===== src/rtl/uart_mon_pkg.sv =====
// Shared encodings and character constants for the UART monitor datapath.
package uart_mon_pkg;

  typedef enum logic [2:0] {
    S_IDLE, S_HEX0, S_SPC, S_HEX1, S_CR, S_LF, S_DONE
  } state_t;

  localparam logic [7:0] CH_SP   = 8'h20;
  localparam logic [7:0] CH_CR   = 8'h0D;
  localparam logic [7:0] CH_LF   = 8'h0A;
  localparam logic [7:0] CH_0    = 8'h30;
  localparam logic [7:0] CH_A_LO = 8'h61;
  localparam logic [7:0] CH_A_UP = 8'h41;

  localparam int NIB_PER_WORD = 8;

endpackage


===== src/rtl/uart_hex2ascii.sv =====
// Nibble to ASCII hex digit; also used by the command echo path.
module uart_hex2ascii
  import uart_mon_pkg::*;
#(
  parameter bit UPPER_HEX = 1'b0
) (
  input  logic [3:0] nib,
  output logic [7:0] chr
);

  always_comb begin
    if (nib < 4'd10) chr = CH_0 + {4'd0, nib};
    else             chr = (UPPER_HEX ? CH_A_UP : CH_A_LO) + {4'd0, nib} - 8'd10;
  end

endmodule


===== src/rtl/uart_rdata_sender.sv =====
// Formats a 64-bit rdata word as an ASCII hex line and streams it over a byte handshake.
module uart_rdata_sender
  import uart_mon_pkg::*;
#(
  parameter bit UPPER_HEX = 1'b0,
  parameter bit EOL_CRLF  = 1'b1
) (
  input  logic        clk,
  input  logic        rst_n,
  input  logic        rdata_snd_start,
  input  logic [63:0] rdata_snd,
  input  logic        pc_print_sel,
  output logic [7:0]  tx_data,
  output logic        tx_valid,
  input  logic        tx_ready,
  output logic        flushing_wq,
  output logic        sender_busy
);

  localparam logic [2:0] LAST_NIB = 3'(NIB_PER_WORD - 1);

  state_t      state_q, state_d;
  logic [63:0] data_q;
  logic        pc_q;
  logic [2:0]  cnt_q;
  logic [31:0] word;
  logic [3:0]  nib;
  logic [7:0]  hex_chr;
  state_t      eol_st;

  assign eol_st = EOL_CRLF ? S_CR : S_LF;
  assign word   = (state_q == S_HEX1) ? data_q[63:32] : data_q[31:0];
  // Counter runs 0..7 while the emitted nibble runs 7..0 (MSB first).
  assign nib    = word[{~cnt_q, 2'b00} +: 4];

  uart_hex2ascii #(.UPPER_HEX(UPPER_HEX)) u_hex (
    .nib (nib),
    .chr (hex_chr)
  );

  always_ff @(posedge clk) begin
    if (!rst_n) begin
      state_q <= S_IDLE;
      data_q  <= '0;
      pc_q    <= 1'b0;
      cnt_q   <= '0;
    end else begin
      state_q <= state_d;
      if (state_q == S_IDLE && rdata_snd_start) begin
        data_q <= rdata_snd;
        pc_q   <= pc_print_sel;
      end
      // 3-bit counter wraps 7 -> 0 on the last nibble of each word.
      if ((state_q == S_HEX0 || state_q == S_HEX1) && tx_ready)
        cnt_q <= cnt_q + 3'd1;
    end
  end

  always_comb begin
    state_d     = state_q;
    tx_data     = 8'h00;
    tx_valid    = 1'b0;
    flushing_wq = 1'b0;
    sender_busy = (state_q != S_IDLE);
    case (state_q)
      S_IDLE: if (rdata_snd_start) state_d = S_HEX0;
      S_HEX0: begin
        tx_valid = 1'b1;
        tx_data  = hex_chr;
        if (tx_ready && cnt_q == LAST_NIB) state_d = pc_q ? eol_st : S_SPC;
      end
      S_SPC: begin
        tx_valid = 1'b1;
        tx_data  = CH_SP;
        if (tx_ready) state_d = S_HEX1;
      end
      S_HEX1: begin
        tx_valid = 1'b1;
        tx_data  = hex_chr;
        if (tx_ready && cnt_q == LAST_NIB) state_d = eol_st;
      end
      S_CR: begin
        tx_valid = 1'b1;
        tx_data  = CH_CR;
        if (tx_ready) state_d = S_LF;
      end
      S_LF: begin
        tx_valid = 1'b1;
        tx_data  = CH_LF;
        if (tx_ready) state_d = S_DONE;
      end
      S_DONE: begin
        flushing_wq = 1'b1;
        state_d     = S_IDLE;
      end
      default: state_d = S_IDLE;
    endcase
  end

endmodule


===== config.mk =====
export PLATFORM = ihp-sg13g2
export DESIGN_NAME = uart_rdata_sender
export DESIGN_NICKNAME = d
export VERILOG_FILES = /design/src/rtl/uart_mon_pkg.sv /design/src/rtl/uart_hex2ascii.sv /design/src/rtl/uart_rdata_sender.sv
export SDC_FILE = /design/constraint.sdc
export NUM_CORES = 1
export LEC_CHECK = 0
export BUFFER_PORTS_ARGS = -buffer_cell sg13g2_buf_2
export CORE_ASPECT_RATIO = 0.6
export CORE_MARGIN = 20
export CORE_UTILIZATION = 30
export CTS_CLUSTER_DIAMETER = 120
export DETAILED_ROUTE_END_ITERATION = 12
export PLACE_DENSITY = 0.56
export SLEW_MARGIN = 20
export SYNTH_ARGS = -nofsm -noshare
export SYNTH_HDL_FRONTEND = slang
export SYNTH_SLANG_ARGS = --single-unit

===== constraint.sdc =====
create_clock -name clk -period 1.91 [get_ports clk]
set_clock_uncertainty 0.15 [all_clocks]
set_input_delay 0.382 -clock clk [delete_from_list [all_inputs] [get_ports clk]]
set_output_delay 0.382 -clock clk [all_outputs]
set_load 0.02 [all_outputs]

# After elaboration in Yosys (flattened, before gate mapping)
# Cells that the tools add are included.
word_totals:
  ff_bits: 71
  latchBits: 0
  mem_bits_rw: 0
  mem_bits_ro: 0
  input_bits: 69
  output_inout_bits: 11
  elab_cells: 46
  mem_count: 0
classes:
  add_sub_neg: 4
  multipliers: 0
  div_mod_pow: 0
  magnitude_cmp: 1
  eq_ne: 13
  shift: 1
  n_mux: 13
  bitwise_logic: 1
  n_reduce_logical: 9
ops:
  columns: ["operator", "n"]
  rows:
  - ["2-to-1 mux 32 bit", 1]
  - ["one-hot mux 8 bit (4 select lines)", 1]
  - ["variable part select 32 x 6 -> 4 bit", 1]
  - ["2-to-1 mux 3 bit", 7]
  - ["one-hot mux 3 bit (6 select lines)", 1]
  - ["== test 3 bit (second input constant)", 4]
  - ["adder 7 x 4 -> 8 bit (first input constant)", 1]
  - ["2-to-1 mux 8 bit", 1]
  - ["inequality test 2 bit (second input constant)", 4]
  - ["subtractor 8 x 4 -> 8 bit (second input constant)", 1]
  - ["adder 6 x 4 -> 7 bit (first input constant)", 1]
  - ["== test 3 x 2 -> 1 bit (second input constant)", 2]
  - ["AND reduction 6 bit", 1]
  - ["OR reduction 5 bit", 1]
  - ["< comparator 4 bit (second input constant)", 1]
  - ["inequality test 2 x 1 -> 1 bit (second input constant)", 2]
  - ["adder 3 x 1 -> 3 bit (second input constant)", 1]
  - ["== test 3 x 1 -> 1 bit (second input constant)", 1]
  - ["logical AND 1 bit", 3]
  - ["logical NOT 3 bit", 1]
  - ["inverter 3 bit", 1]
  - ["nonzero test 3 bit", 1]
  - ["2-to-1 mux 1 bit", 2]
  - ["OR reduction 2 bit", 1]
  - ["logical OR 1 bit", 1]

# Logic depth before layout (Yosys ltp)
# Gate-level depths: netlist (run 1).
logic_depth:
  ltp_word: 7
  mapped_depth: 10
  ltp_nobuf: 7

# Cells and area by module
# A second synthesis (run 1) with hierarchy kept.
hier_totals:
  hier_cells: 353
  area_unflattened_um2: 7106.9
by_module_without_submodules:
  columns: ["module", "instances", "cells_each", "area_each_um2"]
  rows:
  - ["uart_rdata_sender", 1, 338, 6974.4]
  - ["uart_hex2ascii", 1, 15, 132.5]

# Worst setup path after synthesis (run 1)
# OpenSTA, ideal clock, no wires.
synth_timing:
  kind: "flip-flop to output port"
  startpoint: "reg state_q[2]"
  endpoint: "out tx_data[1]"
  arrival_time_ns: 1.399
  required_ns: 1.378
  slack_ns: -0.021
  path_stages_with_launch: 11
  n_path_buf: 3
  cell_sequence: "dfrbpq_1 buf_8 nand3b_1 buf_4 buf_16 mux2_1 a221oi_1 a21oi_2 o21ai_1 mux2_1 a21oi_1"
synth_via:
  elab_chain_cells: 7
  word_cells_on_any_way: 14
  classes_between: "add/sub: 3; order compare: 1; eq/ne: 5; shift: 1; mux: 3; reduce/logical: 1"
synth_rtl:
  columns: ["element", "line", "source"]
  rows:
  - ["start, declared", "uart_rdata_sender.sv:22", "state_t state_q, state_d;"]
  - ["start signal, assigned", "uart_rdata_sender.sv:48", "state_q <= state_d;"]
  - ["== test 3 x 2 -> 1 bit", "uart_rdata_sender.sv:32, uart_rdata_sender.sv:65", null]
  - ["2-to-1 mux 32 bit", "uart_rdata_sender.sv:32", "assign word = (state_q == S_HEX1) ? data_q[63:32] : data_q[31:0];"]
  - ["variable part select 32 x 6 -> 4 bit", "uart_rdata_sender.sv:34", "assign nib = word[{~cnt_q, 2'b00} +: 4];"]
  - ["adder 7 x 4 -> 8 bit", "uart_hex2ascii.sv:13", "else chr = (UPPER_HEX ? CH_A_UP : CH_A_LO) + {4'd0, nib} - 8'd10;"]
  - ["subtractor 8 x 4 -> 8 bit", "uart_hex2ascii.sv:13", null]
  - ["2-to-1 mux 8 bit", "uart_hex2ascii.sv:12", "if (nib < 4'd10) chr = CH_0 + {4'd0, nib};"]
  - ["one-hot mux 8 bit (4 select lines) *", "uart_rdata_sender.sv:65", "case (state_q)"]
  - ["end, declared", "uart_rdata_sender.sv:13", "output logic [7:0] tx_data,"]
# Every way passes the cells marked *; elsewhere a longest branch is shown, timed or not.

# Worst setup path after layout (run 1)
layout_timing:
  startpoint: "reg state_q[1]"
  endpoint: "out tx_data[0]"
# The elaborated chain is that of the path after synthesis.

==> results of run 1 <==
## stage by stage
step | power (mW) | setup slack [ns] | hold slack [ns] | instance area [um^2]
6_report | 4.37 | -0.386 | 0.147 | 9370
5_1_grt | 4.51 | -0.496 | 0.139 | 9370
4_1_cts | 4.40 | -0.380 | 0.144 | 9320
3_5_place_dp | 2.57 | -0.121 | 0.229 | 8430
3_3_place_gp | 2.56 | -0.0795 | 0.230 | 8430
2_1_floorplan | 2.42 | 0.0275 | 0.198 | 7480
## how the worst max path moves through the flow
stage	start	endpoint	slack [ns]
after CTS	state_q[2]	tx_data[1]	-0.38
final	state_q[1]	tx_data[0]	-0.39
after detailed placement	state_q[2]	tx_data[0]	-0.12
after floorplan	state_q[2]	tx_data[1]	0.03
after global routing	state_q[2]	tx_data[0]	-0.50
after global placement	cnt_q[0]	tx_data[1]	-0.08
## synthesized netlist by cell type, drive strengths merged
library cell,instances,area [um^2]
a21o,1,12.7
a21oi,5,56.2
a221oi,4,58.1
a22oi,2,21.7
and2,65,590
and3,1,12.7
buf,23,254
dfrbpq,71,3480
inv,16,94.3
mux2,77,1400
mux4,13,495
nand2,9,65.3
nand2b,1,9.07
nand3,7,63.5
nand3b,3,38.1
nand4,1,10.9
nor2,11,83.5
nor2b,3,27.2
nor3,2,18.1
o21ai,12,109
or3,1,12.7
tiehi,1,7.26
tielo,1,7.26
xnor2,3,43.5
## cell type report
| cell class | instances | area (um^2) | share of cell area (%) |
|---|---|---|---|
| sequential | 71 | 3480 | 37.2 |
| multi-input combinational | 221 | 3150 | 33.6 |
| tie | 72 | 523 | 5.58 |
| timing repair buffer | 140 | 1320 | 14.1 |
| inverter | 16 | 94.3 | 1.01 |
| clock buffer | 17 | 749 | 8.00 |
| clock inverter | 9 | 49.0 | 0.523 |
## metal layers
| layer | GRT usage (%) | part of all wire [%] | vias to the layer above |
|---|---|---|---|
| Metal1 | - | - | 1576 |
| Metal2 | 12.5 | 49 | 1205 |
| Metal3 | 10.4 | 50 | 22 |
| Metal4 | 0 | 0.75 | 0 |
| Metal5 | 0 | 0 | - |
## timing repair
item                       in CTS  in global routing
hold endpoints to repair        0                  0
setup buffers                   5                  2
setup endpoints to repair       6                  6
cloned                          0                  0
gates resized for setup        10                  7
pin swaps                       6                 12
## registers in the layout, summed over array words and instances, names as in the netlist
register,flops
pc_q,1
state_q,3
data_q,64
cnt_q,3
## logic make-up after synthesis
logic type | after synthesis | synth area share (%)
xor+xnor | 3 | 0.625
buf+inv | 39 | 5.00
mux | 90 | 27.2
flops | 71 | 49.9
simple gates | 104 | 13.4
other cells | 2 | 0.208
compound gates | 24 | 3.70
## power by group
| part | internal (mW) | switching (mW) | total (mW) |
|---|---|---|---|
| registers | 2.12 | 0.0332 | 2.15 |
| clock network | 1.27 | 0.548 | 1.81 |
| logic | 0.238 | 0.166 | 0.404 |
| total | 3.63 | 0.747 | 4.37 |
==> flow_summary.ini, run 1 <==
[die]
dieArea_mm2 = 0.0374
ios = 80
num_tap_cells = 0
rows = 30
core_mm2 = 0.0223
die_w_um = 237
initial_core_util_pct = 31.3
die_h_um = 158

[yosys]
ys_ff_latch = 71
synth_area_mm2 = 0.00697
yosys_warnings = 1
synth_cells = 333
yosysUniqueCellTypes = 32
yosysSeqAreaShare_pct = 49.9
syn_area_per_cell_um2 = 20.9

[detailed_routing]
vias = 2803
wl_per_cell_um = 28.1
postRouteAntennaNets = 0
routed_wl_mm = 15.3
dr.first_iter.drc_count = 196
route.metal3.wl_mm = 7.69
vias_per_cell = 5.13
drc_errors = 0
wirelength_metal2_mm = 7.53
routed-wl-metal4_um = 115
first_pass_iters = 4

[run_status]
failed_checks = fanout limit, setup timing
status = complete, but fails checks

[clock_tree]
path_clk_slew_ns = 0.03
cts_root_buf = buf_8
cts_buffers = 17
holdBufCountCts = 0
cts.sinks = 71
clockBufferDepth = 2
cts.htree.levels = 4
cts_tree = built
clkLatencyLatePin_ns = 0.30

[worst_setup_path]
rr_endpoint = data_q[6]
crit_top_cell = buf_2
worstPathArrival_ns = 1.76
cp_cell_sequence = nand3b_1, buf_2, buf_8, mux2_1, a221oi_1, a22oi_1, a21oi_2, or3_1, nand3_1, buf_2
crit_fanout = 5
worst-r2r-cell-count = 7
cp-end-kind = output pin
crit_path_top_delay_cell = a221oi_1
required_ns = 1.38
rrSetupSlack_ns = 0.19
cp-start-kind = flip-flop
critPathMaxStageDelay_ns = 0.24
cp_num_cells = 10
path_class = reg -> out
cp_top_family = compound AO/OA/AOI/OAI gates
crit_buf_inv = 3
r2r-start = state_q[2]

[cells_and_area]
final_common_cell = buf_2
layout.nets = 608
final_cell_count_no_fill = 546
mostFrequentLayoutCells = buf_2 (86), mux2_1 (77), tiehi (71)
syn_to_final_growth_pct = 34.5
n_antenna_cell = 0
fillers = 1364
drive_gt1_share_pct = 22.9
postLayoutCoreUtil_pct = 42.1

[place]
port_buffers = 78
dp.cells = 514
gp_congestion = 0.505
hpwl_mm = 12.5

[timing]
hold_viol = 0
finalCriticalPeriod_ns = 2.30
drv_fanout = 1
final.setup.worst_slack_ns = -0.386
rsz0062_at_grt = yes
setup_viol = 6
fmax_mhz = 436
timing.final.crit_share_pct = 120
finalSetupTns_ns = -2.11
slew_violations = 0
timing.slew.headroom_pct = 86.8
worst_pin_slew_ns = 0.331

[pwr]
power_leakage_nw = 865
powerDensity_mw_per_mm2 = 467
ir_drop_mv = 9.98

[worst_hold_path]
min_path_cells = 2
min_path_type = in -> reg
min-delay-start = rst_n
hold_end = data_q[53]

[global_routing]
grt_max_degree = 17
grt_pass1_vias = 3237
grt_pass1_wl_mm = 22.7
grt_overflow_total = 0
antenna_found_initial = 0
track_usage_pct = 5.69

[flow_run]
drv_cap = 0
Power figures use the tool's default switching activity.
==> run 2: changes to the inputs <==
RECOVER_POWER = 100   (was unset)
==> flow_summary.ini, run 2 (synthesis gave the netlist of run 1 again) <==
[global_routing]
track_usage_pct = 5.69
grt_max_degree = 17
grt_overflow_total = 0
antenna_found_initial = 0
grt_pass1_wl_mm = 22.7
grt_pass1_vias = 3237

[cells_and_area]
postLayoutCoreUtil_pct = 41.8
top_register = data_q
multi_input_area_mm2 = 0.00315
top_regs = data_q: 64 flops, cnt_q: 3 flops, state_q: 3 flops
n_antenna_cell = 0
final_area_mm2 = 0.00931
final_common_cell = buf_2
mostFrequentLayoutCells = buf_2 (82), mux2_1 (77), tiehi (71)
largest_reg_flops = 64
layout.nets = 608
regArea_mm2 = 0.00348
drive_gt1_share_pct = 21.4
fillers = 1366
syn_to_final_growth_pct = 33.7

[die]
rows = 30
num_tap_cells = 0
ios = 80
die_w_um = 237
core_mm2 = 0.0223
die_h_um = 158
initial_core_util_pct = 31.3
dieArea_mm2 = 0.0374

[detailed_routing]
vias_per_cell = 5.12
drc_errors = 0
first_pass_iters = 4
vias = 2793
wl_per_cell_um = 28.1
dr.first_iter.drc_count = 188
postRouteAntennaNets = 0
routed_wl_mm = 15.4

[timing]
fmax_mhz = 434
timing.slew.headroom_pct = 88.8
final.setup.worst_slack_ns = -0.394
hold_viol = 0
setup_viol = 6
timing.hold.ws_ns = 0.148
drv_fanout = 1
rsz0062_at_grt = yes
worst_pin_slew_ns = 0.281
finalCriticalPeriod_ns = 2.30
timing.final.crit_share_pct = 121
slew_violations = 0

[place]
pre_cts_slack_ns = -0.121
gp_congestion = 0.505
hpwl_mm = 12.5
placed_cell_area_mm2 = 0.00843
port_buffers = 78

[clock_tree]
cts_root_buf = buf_8
clockBufferDepth = 2
cts.sinks = 71
holdBufCountCts = 0
cts_tree = built
cts_buffers = 17
clkLatencyLatePin_ns = 0.30
cts.htree.levels = 4
path_clk_slew_ns = 0.03

[worst_setup_path]
cp-start-kind = flip-flop
cp-end-kind = output pin
rrSetupSlack_ns = 0.14
crit_path_top_delay_cell = a221oi_1
critical_path.endpoint = tx_data[0]
cp_cell_sequence = nand3b_1, buf_2, buf_8, mux2_1, a221oi_1, a22oi_1, a21oi_2, or3_1, nand3_1, buf_2
crit_top_cell = buf_2
required_ns = 1.38
path_class = reg -> out
rr_endpoint = data_q[54]
r2r-start = state_q[2]
crit_start = state_q[1]
worstPathArrival_ns = 1.77
critPathMaxStageDelay_ns = 0.23
worst-r2r-cell-count = 8
crit_fanout = 5

[pwr]
p_sw_share_pct = 17.1
pwr-share-clk_pct = 41.6
power_leakage_nw = 867
seqPwrFrac_pct = 49.4
internal_power_mw = 3.62
p_sw_uw = 745
combPwrFrac_pct = 9.0
powerDensity_mw_per_mm2 = 468
ir_drop_mv = 8.82

[worst_hold_path]
min_path_type = in -> reg
min_path_cells = 2

[run_status]
status = complete, but fails checks
failed_checks = fanout limit, setup timing

[flow_run]
drv_cap = 0
run 2: cell count changes in the layout (fill, tap and decap cells not counted):
cell and change:
buf_1 +8, buf_2 -4, buf_4 -2, buf_8 -2
run 2: per-stage QoR:
stage	setup TNS (ns)	total power, mW	instances
final	-2.16	4.36	546
after global routing	-3.18	4.50	546
after CTS	-1.97	4.40	544
after detailed placement	-0.548	2.57	514
after global placement	-0.184	2.56	514
after floorplan	0	2.42	403
run 2: worst max-delay path: cells and delay by family, from the launching register on:
family | cells | cell delay, ns
compound gates | 3 | 0.54
buf+inv | 3 | 0.31
flops | 1 | 0.19
mux | 1 | 0.13
simple gates | 3 | 0.30
run 2: timing repair:
action | CTS | global route
endpoints found under the setup margin | 6 | 6
gates resized for setup | 10 | 7
pin swaps | 6 | 12
setup buffers | 5 | 2
run 2: area by class of cell:
cell class,count,share of cell area [%]
Tie cell,72,5.61
Clock buffer,17,8.05
Multi-Input combinational cell,221,33.8
Sequential cell,71,37.4
Inverter,16,1.01
Timing Repair Buffer,140,13.6
Clock inverter,9,0.526
run 2: worst min path at each step:
stage               start         end  slack [ns]
5_1_grt             rst_n  data_q[53]        0.14
3_5_place_dp    data_q[4]   data_q[4]        0.23
6_report            rst_n  data_q[53]        0.15
4_1_cts             rst_n  data_q[53]        0.14
3_3_place_gp   data_q[11]  data_q[11]        0.23
2_1_floorplan  state_q[1]  state_q[0]        0.20
run 2: per-layer routing:
layer | track usage [%] | vias up | routed length, um
Metal1 | - | 1572 | -
Metal3 | 10.4 | 23 | 7690
Metal2 | 12.5 | 1198 | 7560
Metal5 | 0 | - | 0
Metal4 | 0 | 0 | 101
run 2: power groups by stage:
stage | combinational (mW) | sequential (mW) | clock, mW
6_report | 0.394 | 2.15 | 1.81
5_1_grt | 0.431 | 2.16 | 1.91
4_1_cts | 0.401 | 2.16 | 1.84
3_5_place_dp | 0.394 | 2.17 | 0
3_3_place_gp | 0.389 | 2.17 | 0
2_1_floorplan | 0.262 | 2.16 | 0
==> run 3: changes to the inputs <==
BUFFER_PORTS_ARGS = unset   (was -buffer_cell sg13g2_buf_2)
DONT_BUFFER_PORTS = 1   (was unset)
PLACE_DENSITY = 0.51   (was 0.56)
==> flow_summary.ini, run 3 (synthesis gave the netlist of run 1 again) <==
[run_status]
status = complete, but fails checks
failed_checks = fanout limit, setup timing

[worst_setup_path]
required_ns = 1.38
cp_cell_sequence = nand3b_1, buf_8, buf_16, buf_2, mux4_1, mux2_1, o21ai_1, buf_1, nor2_1, a22oi_1, nand3_1, buf_4
crit_path_top_delay_cell = dfrbpq_1
cp-start-kind = flip-flop
path_class = reg -> out
worst-r2r-cell-count = 7
worstPathArrival_ns = 1.72
cp-end-kind = output pin
crit_fanout = 8
critPathMaxStageDelay_ns = 0.17

[pwr]
power_leakage_nw = 912
powerDensity_mw_per_mm2 = 503
ir_drop_mv = 6.11

[cells_and_area]
top_register = data_q
top_regs = data_q: 64 flops, cnt_q: 3 flops, state_q: 3 flops
final_common_cell = mux2_1
drive_gt1_share_pct = 8.41
layout.nets = 514
syn_to_final_growth_pct = 21.8
largest_reg_flops = 64
final_area_mm2 = 0.00849
n_antenna_cell = 0
final_cell_count_no_fill = 452
mostFrequentLayoutCells = mux2_1 (77), dfrbpq_1 (71), tiehi (71)

[die]
die_w_um = 237
die_h_um = 158
ios = 80
core_mm2 = 0.0223
rows = 30
dieArea_mm2 = 0.0374
initial_core_util_pct = 31.3
num_tap_cells = 0

[detailed_routing]
vias_per_cell = 5.43
postRouteAntennaNets = 0
wl_per_cell_um = 32.3
dr.first_iter.drc_count = 72
routed_wl_mm = 14.6
first_pass_iters = 4
drc_errors = 0
vias = 2454

[clock_tree]
cts.htree.levels = 4
cts.sinks = 71
cts_tree = built
holdBufCountCts = 0
cts_buffers = 17
cts_root_buf = buf_8
clockBufferDepth = 2
path_clk_slew_ns = 0.03
clkLatencyLatePin_ns = 0.30

[timing]
timing.final.crit_share_pct = 118
final.setup.worst_slack_ns = -0.338
slew_violations = 0
setup_viol = 6
drv_fanout = 1
timing.hold.ws_ns = 0.0222
worst_pin_slew_ns = 0.279
timing.slew.headroom_pct = 88.9
finalCriticalPeriod_ns = 2.25
hold_viol = 0
fmax_mhz = 445
rsz0062_at_grt = yes

[place]
dp.cells = 418
port_buffers = 0
gp_congestion = 0.502
hpwl_mm = 11.7
placed_cell_area_mm2 = 0.00762

[worst_hold_path]
min_path_type = in -> reg
min_path_cells = 1

[global_routing]
grt_max_degree = 68
grt_pass1_wl_mm = 21.7
track_usage_pct = 5.48
grt_overflow_total = 0
antenna_found_initial = 0
grt_pass1_vias = 2874

[flow_run]
drv_cap = 0
run 3: worst paths after layout:
| kind | from | end | slack (ns) |
|---|---|---|---|
| worst max-delay path | state_q[2] | tx_data[0] | -0.34 |
| worst min-delay path | rst_n | data_q[57] | 0.02 |
| worst max register to register | state_q[2] | data_q[18] | 0.33 |
| worst min register to register | data_q[48] | data_q[48] | 0.24 |
run 3: metrics by stage:
step	total power, mW	utilization [%]	setup TNS (ns)	setup slack, ns
2_1_floorplan	2.42	-	0	0.0275
3_3_place_gp	2.48	34.2	-0.0431	-0.0357
3_5_place_dp	2.48	34.2	-0.104	-0.0517
4_1_cts	4.30	38.1	-2.12	-0.385
5_1_grt	4.39	38.1	-2.72	-0.484
6_report	4.27	38.1	-1.85	-0.338
run 3: repair_timing:
item | in CTS | in global routing
setup buffers | 7 | 1
resized for setup | 2 | 1
setup endpoints to repair | 6 | 6
pin swaps | 7 | 9
run 3: power breakdown:
| group | switching [mW] | internal, mW | total, mW |
|---|---|---|---|
| Clock | 0.536 | 1.27 | 1.80 |
| Sequential | 0.0356 | 2.12 | 2.16 |
| Combinational | 0.128 | 0.179 | 0.307 |
| Total | 0.699 | 3.57 | 4.27 |
run 3: layer usage:
layer | up-vias | wire length (um) | track usage [%]
Metal5 | - | 0 | 0
Metal4 | 0 | 90 | 0
Metal3 | 12 | 6960 | 9.54
Metal2 | 1066 | 7530 | 12.7
Metal1 | 1376 | - | -
run 3: worst max-delay path, delay by kind of cell (launching register included):
kind / cells / cell delay (ns)
and+or+nand+nor: 3 / 0.29
AOI/OAI and AO/OA: 2 / 0.23
DFF: 1 / 0.17
muxes: 2 / 0.25
buffers and inverters: 5 / 0.50
run 3: final cells by class:
type	count	area, um^2
clock buffer	17	749
clock inverter	9	49.0
fill	1380	13800
inverter	16	96.2
multi-input combinational	221	3140
sequential	71	3480
tie	72	523
timing repair buffer	46	454
